===== src/rtl/rx_cmd_sequencer_pkg.sv =====
// rtl/rx_cmd_sequencer_pkg.sv - shared types and constants for the RX command sequencer
// Purpose: FSM state encoding, command opcodes, ALU operand register addresses,
//          and a helper telling which states consume an incoming byte.
// Ports:   none (package).
package rx_cmd_sequencer_pkg;

  typedef enum logic [3:0] {
    S_IDLE,
    S_WR_ADDR,
    S_WR_DATA,
    S_RD_ADDR,
    S_RD_WAIT,
    S_ALU_A,
    S_ALU_B,
    S_ALU_FUN,
    S_ALU_WAIT,
    S_TX_LO,
    S_TX_HI
  } state_t;

  localparam logic [7:0] CMD_RF_WR   = 8'hAA;  // write {addr, data}
  localparam logic [7:0] CMD_RF_RD   = 8'hBB;  // read {addr}
  localparam logic [7:0] CMD_ALU_OPS = 8'hCC;  // ALU with operands {A, B, fun}
  localparam logic [7:0] CMD_ALU_NOP = 8'hDD;  // ALU on stored operands {fun}

  localparam int ALU_A_ADDR = 0;
  localparam int ALU_B_ADDR = 1;

  // States that act on RX bytes; wait and TX states drop them.
  function automatic logic takes_byte(input state_t s);
    case (s)
      S_IDLE, S_WR_ADDR, S_WR_DATA, S_RD_ADDR,
      S_ALU_A, S_ALU_B, S_ALU_FUN: takes_byte = 1'b1;
      default:                     takes_byte = 1'b0;
    endcase
  endfunction

endpackage


===== src/rtl/rx_cmd_sequencer_if.sv =====
// rtl/rx_cmd_sequencer_if.sv - bus bundle between the sequencer and UART RX, register file, ALU and TX FIFO
// Purpose: groups every non-clock/reset signal of the sequencer.
// Ports (master = sequencer view):
//   in : rx_p_data, rx_d_vld, rx_par_err, rx_stp_err   UART receive byte + flags
//   out: rf_wr_en, rf_rd_en, rf_addr, rf_wr_data       register file access
//   in : rf_rd_data, rf_rd_vld                         register file read return
//   out: alu_en, alu_fun, clk_gate_en                  ALU start / opcode / clock gate
//   in : alu_out, alu_out_vld                          ALU result
//   out: tx_p_data, tx_d_vld   in: tx_full             TX FIFO push
interface rx_cmd_sequencer_if #(
  parameter int DATA_W = 8,
  parameter int ADDR_W = 4
);
  logic [DATA_W-1:0]   rx_p_data;
  logic                rx_d_vld;
  logic                rx_par_err;
  logic                rx_stp_err;
  logic                rf_wr_en;
  logic                rf_rd_en;
  logic [ADDR_W-1:0]   rf_addr;
  logic [DATA_W-1:0]   rf_wr_data;
  logic [DATA_W-1:0]   rf_rd_data;
  logic                rf_rd_vld;
  logic                alu_en;
  logic [3:0]          alu_fun;
  logic                clk_gate_en;
  logic [2*DATA_W-1:0] alu_out;
  logic                alu_out_vld;
  logic [DATA_W-1:0]   tx_p_data;
  logic                tx_d_vld;
  logic                tx_full;

  modport master (
    input  rx_p_data, rx_d_vld, rx_par_err, rx_stp_err,
    output rf_wr_en, rf_rd_en, rf_addr, rf_wr_data,
    input  rf_rd_data, rf_rd_vld,
    output alu_en, alu_fun, clk_gate_en,
    input  alu_out, alu_out_vld,
    output tx_p_data, tx_d_vld,
    input  tx_full
  );

  modport slave (
    output rx_p_data, rx_d_vld, rx_par_err, rx_stp_err,
    input  rf_wr_en, rf_rd_en, rf_addr, rf_wr_data,
    output rf_rd_data, rf_rd_vld,
    input  alu_en, alu_fun, clk_gate_en,
    output alu_out, alu_out_vld,
    input  tx_p_data, tx_d_vld,
    output tx_full
  );
endinterface


===== src/rtl/rx_cmd_sequencer.sv =====
// rtl/rx_cmd_sequencer.sv - decodes UART command bytes into register file, ALU and TX FIFO operations
// Purpose: command FSM. AA addr data -> RF write; BB addr -> RF read, result
//          byte sent to TX; CC A B fun -> operands to RF[0]/RF[1], ALU run,
//          16-bit result sent low byte first; DD fun -> ALU run on stored operands.
// Ports:
//   clk  in  system clock, rising edge
//   rst  in  asynchronous active-high reset
//   bus  rx_cmd_sequencer_if.master (see interface file)
// Config: RX_CMD_FRAME_ERR_DROP_EN defined -> bytes flagged with parity/stop
//         error abort the current command and return to IDLE.
module rx_cmd_sequencer #(
  parameter int DATA_W = 8,
  parameter int ADDR_W = 4
) (
  input  logic                  clk,
  input  logic                  rst,
  rx_cmd_sequencer_if.master    bus
);
  import rx_cmd_sequencer_pkg::*;

  state_t              state_q, state_d;
  logic [ADDR_W-1:0]   addr_q, addr_d;
  logic [2*DATA_W-1:0] result_q, result_d;
  logic                two_byte_q, two_byte_d;

  logic                wr_en_q, wr_en_d;
  logic                rd_en_q, rd_en_d;
  logic                alu_en_q, alu_en_d;
  logic                tx_vld_q, tx_vld_d;
  logic [ADDR_W-1:0]   rf_addr_q, rf_addr_d;
  logic [DATA_W-1:0]   rf_wr_data_q, rf_wr_data_d;
  logic [3:0]          alu_fun_q, alu_fun_d;
  logic [DATA_W-1:0]   tx_data_q, tx_data_d;
  logic                gate_q, gate_d;

  logic                byte_ok;
`ifdef RX_CMD_FRAME_ERR_DROP_EN
  logic                byte_err;
  assign byte_err = bus.rx_d_vld & (bus.rx_par_err | bus.rx_stp_err);
  assign byte_ok  = bus.rx_d_vld & ~byte_err;
`else
  logic                unused_err;
  assign unused_err = bus.rx_par_err ^ bus.rx_stp_err;
  assign byte_ok    = bus.rx_d_vld;
`endif

  always_comb begin
    state_d      = state_q;
    addr_d       = addr_q;
    result_d     = result_q;
    two_byte_d   = two_byte_q;
    wr_en_d      = 1'b0;
    rd_en_d      = 1'b0;
    alu_en_d     = 1'b0;
    tx_vld_d     = 1'b0;
    rf_addr_d    = rf_addr_q;
    rf_wr_data_d = rf_wr_data_q;
    alu_fun_d    = alu_fun_q;
    tx_data_d    = tx_data_q;

    case (state_q)
      S_IDLE: if (byte_ok) begin
        if (bus.rx_p_data == DATA_W'(CMD_RF_WR))        state_d = S_WR_ADDR;
        else if (bus.rx_p_data == DATA_W'(CMD_RF_RD))   state_d = S_RD_ADDR;
        else if (bus.rx_p_data == DATA_W'(CMD_ALU_OPS)) state_d = S_ALU_A;
        else if (bus.rx_p_data == DATA_W'(CMD_ALU_NOP)) state_d = S_ALU_FUN;
      end
      S_WR_ADDR: if (byte_ok) begin
        addr_d  = bus.rx_p_data[ADDR_W-1:0];
        state_d = S_WR_DATA;
      end
      S_WR_DATA: if (byte_ok) begin
        wr_en_d      = 1'b1;
        rf_addr_d    = addr_q;
        rf_wr_data_d = bus.rx_p_data;
        state_d      = S_IDLE;
      end
      S_RD_ADDR: if (byte_ok) begin
        rd_en_d   = 1'b1;
        rf_addr_d = bus.rx_p_data[ADDR_W-1:0];
        state_d   = S_RD_WAIT;
      end
      S_RD_WAIT: if (bus.rf_rd_vld) begin
        result_d   = {{DATA_W{1'b0}}, bus.rf_rd_data};
        two_byte_d = 1'b0;
        state_d    = S_TX_LO;
      end
      S_ALU_A: if (byte_ok) begin
        wr_en_d      = 1'b1;
        rf_addr_d    = ADDR_W'(ALU_A_ADDR);
        rf_wr_data_d = bus.rx_p_data;
        state_d      = S_ALU_B;
      end
      S_ALU_B: if (byte_ok) begin
        wr_en_d      = 1'b1;
        rf_addr_d    = ADDR_W'(ALU_B_ADDR);
        rf_wr_data_d = bus.rx_p_data;
        state_d      = S_ALU_FUN;
      end
      S_ALU_FUN: if (byte_ok) begin
        alu_en_d  = 1'b1;
        alu_fun_d = bus.rx_p_data[3:0];
        state_d   = S_ALU_WAIT;
      end
      S_ALU_WAIT: if (bus.alu_out_vld) begin
        result_d   = bus.alu_out;
        two_byte_d = 1'b1;
        state_d    = S_TX_LO;
      end
      S_TX_LO: if (!bus.tx_full) begin
        tx_vld_d  = 1'b1;
        tx_data_d = result_q[DATA_W-1:0];
        state_d   = two_byte_q ? S_TX_HI : S_IDLE;
      end
      S_TX_HI: if (!bus.tx_full) begin
        tx_vld_d  = 1'b1;
        tx_data_d = result_q[2*DATA_W-1:DATA_W];
        state_d   = S_IDLE;
      end
      default: state_d = S_IDLE;
    endcase

`ifdef RX_CMD_FRAME_ERR_DROP_EN
    // A corrupted byte poisons the whole command; no strobe was raised above
    // because byte_ok is low, so only the state needs overriding.
    if (byte_err && takes_byte(state_q)) state_d = S_IDLE;
`endif

    // Registered from the next state so the gate is high exactly while the
    // FSM sits in ALU_FUN or ALU_WAIT.
    gate_d = (state_d == S_ALU_FUN) || (state_d == S_ALU_WAIT);
  end

  always_ff @(posedge clk or posedge rst) begin
    if (rst) begin
      state_q      <= S_IDLE;
      addr_q       <= '0;
      result_q     <= '0;
      two_byte_q   <= 1'b0;
      wr_en_q      <= 1'b0;
      rd_en_q      <= 1'b0;
      alu_en_q     <= 1'b0;
      tx_vld_q     <= 1'b0;
      rf_addr_q    <= '0;
      rf_wr_data_q <= '0;
      alu_fun_q    <= '0;
      tx_data_q    <= '0;
      gate_q       <= 1'b0;
    end else begin
      state_q      <= state_d;
      addr_q       <= addr_d;
      result_q     <= result_d;
      two_byte_q   <= two_byte_d;
      wr_en_q      <= wr_en_d;
      rd_en_q      <= rd_en_d;
      alu_en_q     <= alu_en_d;
      tx_vld_q     <= tx_vld_d;
      rf_addr_q    <= rf_addr_d;
      rf_wr_data_q <= rf_wr_data_d;
      alu_fun_q    <= alu_fun_d;
      tx_data_q    <= tx_data_d;
      gate_q       <= gate_d;
    end
  end

  assign bus.rf_wr_en    = wr_en_q;
  assign bus.rf_rd_en    = rd_en_q;
  assign bus.rf_addr     = rf_addr_q;
  assign bus.rf_wr_data  = rf_wr_data_q;
  assign bus.alu_en      = alu_en_q;
  assign bus.alu_fun     = alu_fun_q;
  assign bus.clk_gate_en = gate_q;
  assign bus.tx_p_data   = tx_data_q;
  assign bus.tx_d_vld    = tx_vld_q;

endmodule

===== src/flat_wrapper.sv =====
// flat-port wrapper written by rule: the top's interface ports become plain ports
module rx_cmd_sequencer_flat import rx_cmd_sequencer_pkg::*;
#(
  parameter int DATA_W = 8,
  parameter int ADDR_W = 4
)
  (clk, rst, bus_rx_p_data, bus_rx_d_vld, bus_rx_par_err, bus_rx_stp_err, bus_rf_wr_en, bus_rf_rd_en, bus_rf_addr, bus_rf_wr_data, bus_rf_rd_data, bus_rf_rd_vld, bus_alu_en, bus_alu_fun, bus_clk_gate_en, bus_alu_out, bus_alu_out_vld, bus_tx_p_data, bus_tx_d_vld, bus_tx_full);
  rx_cmd_sequencer_if #(.DATA_W(DATA_W), .ADDR_W(ADDR_W)) bus_i ();
  input  logic clk;
  input  logic rst;
  input wire logic [$bits(bus_i.rx_p_data)-1:0] bus_rx_p_data;
  input wire logic [$bits(bus_i.rx_d_vld)-1:0] bus_rx_d_vld;
  input wire logic [$bits(bus_i.rx_par_err)-1:0] bus_rx_par_err;
  input wire logic [$bits(bus_i.rx_stp_err)-1:0] bus_rx_stp_err;
  output wire logic [$bits(bus_i.rf_wr_en)-1:0] bus_rf_wr_en;
  output wire logic [$bits(bus_i.rf_rd_en)-1:0] bus_rf_rd_en;
  output wire logic [$bits(bus_i.rf_addr)-1:0] bus_rf_addr;
  output wire logic [$bits(bus_i.rf_wr_data)-1:0] bus_rf_wr_data;
  input wire logic [$bits(bus_i.rf_rd_data)-1:0] bus_rf_rd_data;
  input wire logic [$bits(bus_i.rf_rd_vld)-1:0] bus_rf_rd_vld;
  output wire logic [$bits(bus_i.alu_en)-1:0] bus_alu_en;
  output wire logic [$bits(bus_i.alu_fun)-1:0] bus_alu_fun;
  output wire logic [$bits(bus_i.clk_gate_en)-1:0] bus_clk_gate_en;
  input wire logic [$bits(bus_i.alu_out)-1:0] bus_alu_out;
  input wire logic [$bits(bus_i.alu_out_vld)-1:0] bus_alu_out_vld;
  output wire logic [$bits(bus_i.tx_p_data)-1:0] bus_tx_p_data;
  output wire logic [$bits(bus_i.tx_d_vld)-1:0] bus_tx_d_vld;
  input wire logic [$bits(bus_i.tx_full)-1:0] bus_tx_full;
  assign bus_i.rx_p_data = bus_rx_p_data;
  assign bus_i.rx_d_vld = bus_rx_d_vld;
  assign bus_i.rx_par_err = bus_rx_par_err;
  assign bus_i.rx_stp_err = bus_rx_stp_err;
  assign bus_rf_wr_en = bus_i.rf_wr_en;
  assign bus_rf_rd_en = bus_i.rf_rd_en;
  assign bus_rf_addr = bus_i.rf_addr;
  assign bus_rf_wr_data = bus_i.rf_wr_data;
  assign bus_i.rf_rd_data = bus_rf_rd_data;
  assign bus_i.rf_rd_vld = bus_rf_rd_vld;
  assign bus_alu_en = bus_i.alu_en;
  assign bus_alu_fun = bus_i.alu_fun;
  assign bus_clk_gate_en = bus_i.clk_gate_en;
  assign bus_i.alu_out = bus_alu_out;
  assign bus_i.alu_out_vld = bus_alu_out_vld;
  assign bus_tx_p_data = bus_i.tx_p_data;
  assign bus_tx_d_vld = bus_i.tx_d_vld;
  assign bus_i.tx_full = bus_tx_full;
  rx_cmd_sequencer #(.DATA_W(DATA_W), .ADDR_W(ADDR_W)) u_core (.clk(clk), .rst(rst), .bus(bus_i));
endmodule

===== config.mk =====
export PLATFORM = ihp-sg13g2
export DESIGN_NAME = rx_cmd_sequencer_flat
export DESIGN_NICKNAME = d
export VERILOG_FILES = /design/src/rtl/rx_cmd_sequencer_pkg.sv /design/src/rtl/rx_cmd_sequencer_if.sv /design/src/rtl/rx_cmd_sequencer.sv /design/src/flat_wrapper.sv
export SDC_FILE = /design/constraint.sdc
export NUM_CORES = 1
export LEC_CHECK = 0
export ABC_CLOCK_PERIOD_IN_PS = 1200
export BUFFER_PORTS_ARGS = -buffer_cell sg13g2_buf_2
export CAP_MARGIN = 10
export CORE_ASPECT_RATIO = 1.5
export CORE_MARGIN = 30
export CORE_UTILIZATION = 35
export CTS_CLUSTER_DIAMETER = 100
export DETAILED_ROUTE_END_ITERATION = 8
export GPL_TIMING_DRIVEN = 0
export PLACE_DENSITY = 0.7
export SETUP_SLACK_MARGIN = 0.2
export SYNTH_ARGS = -nofsm -noshare
export SYNTH_HDL_FRONTEND = slang
export SYNTH_SLANG_ARGS = --single-unit

===== constraint.sdc =====
create_clock -name clk -period 1.2 [get_ports clk]
set_input_delay 0 -clock clk [delete_from_list [all_inputs] [get_ports clk]]
set_output_delay 0 -clock clk [all_outputs]
set_load 0.05 [all_outputs]

==> metrics <==
share of layout cells above drive strength 1 a little over a third; Synth area leader dfrbpq_1; Placement Cell Area ~0.0055 mm^2; core footprint around 0.013 mm^2; largest net degree at the start of global routing 9; pre-CTS setup slack -0.2769 ns; Synth Register Bits between 50 and 60; DR vias about 2100; CP top delay family simple AND/OR/NAND/NOR gates; outcome finished clean; Worst Max-Slew Pin Slew ~0.23 ns; Worst Hold Path EP u_core.result_q[10]$_DFFE_PP0P_; Overflow after GRT 0; Hold Crit Depth 3; Mapped Area ~0.0048 mm^2; WHS 0.01272 ns; Avg Synthesized Cell Area 20.83 um^2; final setup margin approximately 0.044 ns; Yosys top cell area share between 50% and 60%; CP peak stage delay roughly 0.24 ns; CP max FO 7; CTS Root Cell buf_8; library cells used by synthesis 34; Routed wire per std cell slightly above 30 um; Post-route DRC 0; flop-to-flop setup slack between 0.04 and 0.05 ns; WL final roughly 11 mm; CP arrival approximately 1.2 ns; die footprint roughly 0.032 mm^2; Metal4 wire length about 410 um; logic gate share of total power a little over 40%; FILL cells 767; DR iter-0 viols roughly 110; HPWL after detailed placement ~8.5 mm; Power Total around 8000 uW; crit share post-route just under 100%; Post-Layout Inst Area ~0.0065 mm^2; sequential power share a little under half; Leakage Power roughly 0.48 uW; CTS tree done; n_diodes 0; final count of pins violating max slew 0; io pins 69; Worst Skew around 0.0025 ns; post-DR vias/cell a little under 6; post-synthesis cell count 230; final setup TNS 0 ns; # clock sinks 54; Worst Path Required between 1 and 1.5 ns; sequential element share of the synthesized area 55.23%; area growth from synthesis to layout 35.38%; crit end category register; CP Class register to register; most frequent cell after synthesis dfrbpq_1; DRT Pass-1 Iters 4; sequence of cells on the critical path buf_8 -> buf_16 -> nor2_2 -> buf_2 -> nand3_1 -> or4_1 -> a22oi_1 -> mux2_1; PortBufs 65; fin nets just over 400; std cell rows 37; switching share of power between 20% and 30%; clock buffer depth 2; max-fanout violation count 0; # Max-Cap Violations 0; RSZ-0062 raised after global routing yes; Pwr Density roughly 1200 mW/mm^2; die width 155.5 um; Mapped Nets 270; Synth area leaders dfrbpq_1 55%, mux2_1 19%, o21ai_1 2.7%, a22oi_1 2.3%, inv_1 1.9%; Clock Latency Late Sink approximately 0.18 ns; slowest CP cell or4_1; Starting Density ~36%; fmax 865.1 MHz; Post-synth top cells 54 x dfrbpq_1, 49 x mux2_1, 17 x inv_1, 14 x o21ai_1, 12 x nand2_1; number of setup violations in the final report 0; number of global-route vias before repair about 2200; Crit Reg-Reg Endpoint u_core.bus.clk_gate_en$_DFF_PP0_; worst rel slew slack roughly nine tenths; Metal2 Wirelength roughly 5.8 mm; reg2reg path depth 8; CTS H-tree lvls 3; Yosys warning count 1; hold wc startpoint bus_alu_out[10]; Antenna Nets Post-Route 0; Worst path depth 8; Hold Crit Class input pin to register; clock slew at the register clock pins of the worst setup and hold paths approximately 0.030 ns; antenna violations before repair 0; # Taps 0; CP Launch Type register; CP bufs+invs 3; CTS buffer count 9; DR WL Metal3 ~5 mm; Synth Flop Type dfrbpq_1; Die Height a little over 200 um; GRT Overall Usage just under 5%; internal power roughly 5700 uW; clock power share between 10% and 20%; P_sw 2278 uW; maximum VDD drop approximately 0.0092 V; Hold Vio Cnt, Final 0; Critical R2R Launch u_core.state_q[3]$_DFF_PP0_; global-route wire length before repair approximately 16 mm; GPL Wtd Cong between 0.5 and 0.6; Final min period around 1.2 ns
==> state kept, by name, indices dropped and copies added, names as in the netlist <==
| register | flops |
|---|---|
| u_core.bus.alu_fun | 4 |
| u_core.bus.tx_d_vld | 1 |
| u_core.bus.rf_wr_data | 8 |
| u_core.bus.rf_rd_en | 1 |
| u_core.two_byte_q | 1 |
| u_core.addr_q | 4 |
| u_core.result_q | 16 |
| u_core.bus.clk_gate_en | 1 |
| u_core.bus.tx_p_data | 8 |
| u_core.bus.alu_en | 1 |
| u_core.state_q | 4 |
| u_core.bus.rf_wr_en | 1 |
| u_core.bus.rf_addr | 4 |
==> area by class of cell <==
class | count | area (um^2) | area share [%]
flip-flops and latches | 54 | 2649 | 40.85
multi-input cells | 148 | 1941 | 29.94
clock buffers | 9 | 212.3 | 3.274
repair buffers | 126 | 1357 | 20.93
plain buffers | 11 | 212.3 | 3.274
clock inverters | 2 | 10.89 | 0.1679
inverters | 17 | 101.6 | 1.567
==> metal layers <==
metal,track usage [%],share of wire (%),up-vias
Metal4,0,3.7,0
Metal2,12.07,52,959
Metal3,7.805,44,55
Metal1,-,-,1126
Metal5,0,0,-
==> power groups by stage <==
| stage | Clock, uW | Combinational [uW] | Sequential, uW |
|---|---|---|---|
| floorplan | 0 | 1340 | 4260 |
| global placement | 0 | 2520 | 3710 |
| detailed placement | 0 | 2600 | 3740 |
| CTS | 1020 | 3150 | 3720 |
| global route | 1080 | 3470 | 3760 |
| finish | 995 | 3250 | 3710 |
==> tightest hold or removal path, cell delays in order <==
cell and delay, ns:
buf_2 0.06, a22oi_1 0.06, inv_1 0.04
==> cells by family (layout without fill, tap and decap cells) <==
logic type	Yosys count	in the layout	share of synthesized area (%)
XOR/XNOR	3	3	0.9092
AND/OR/NAND/NOR	60	60	12.24
multiplexers	49	49	18.56
AO/OA/AOI/OAI	36	36	7.758
flip-flops	54	54	55.23
buffers and inverters	28	165	5.303
==> timing repair <==
item	in CTS	in global routing
pin swaps	17	14
setup buffers	34	6
hold buffers	4	0
gates resized for setup	47	10
hold endpoints to repair	4	0
setup endpoints to repair	52	50
==> through the flow <==
stage               utilization, %  instances
finish                       48.79        367
global route                 48.79        367
CTS                          48.06        361
detailed placement           41.44        312
global placement             40.51        295
floorplan                        -        230
==> layout by cell type (no fill, tap or decap), types with 3 or more instances in the layout <==
| cell | count |
|---|---|
| a21o_1 | 3 |
| a21oi_1 | 4 |
| a21oi_2 | 3 |
| a22oi_1 | 10 |
| buf_1 | 35 |
| buf_2 | 73 |
| buf_4 | 5 |
| buf_8 | 27 |
| dfrbpq_1 | 52 |
| dlygate4sd3_1 | 4 |
| inv_1 | 16 |
| mux2_1 | 49 |
| nand2_1 | 6 |
| nand2_2 | 8 |
| nand2b_1 | 4 |
| nand3_1 | 3 |
| nand3b_1 | 5 |
| nor2_1 | 4 |
| nor2_2 | 6 |
| nor2b_1 | 7 |
| o21ai_1 | 14 |
==> worst max path at each step <==
stage,from,end,slack [ns]
after global routing,u_core.state_q[3]$_DFF_PP0_,u_core.bus.clk_gate_en$_DFF_PP0_,-0.0001
after detailed placement,u_core.state_q[3]$_DFF_PP0_,u_core.bus.tx_p_data[2]$_DFFE_PP0P_,-0.28
after CTS,u_core.state_q[3]$_DFF_PP0_,u_core.result_q[2]$_DFFE_PP0P_,0.07
final,u_core.state_q[3]$_DFF_PP0_,u_core.bus.clk_gate_en$_DFF_PP0_,0.04
after floorplan,u_core.state_q[2]$_DFF_PP0_,u_core.bus.clk_gate_en$_DFF_PP0_,0.18
after global placement,u_core.state_q[2]$_DFF_PP0_,u_core.bus.clk_gate_en$_DFF_PP0_,-0.03
(Power assumes the default switching activity.)
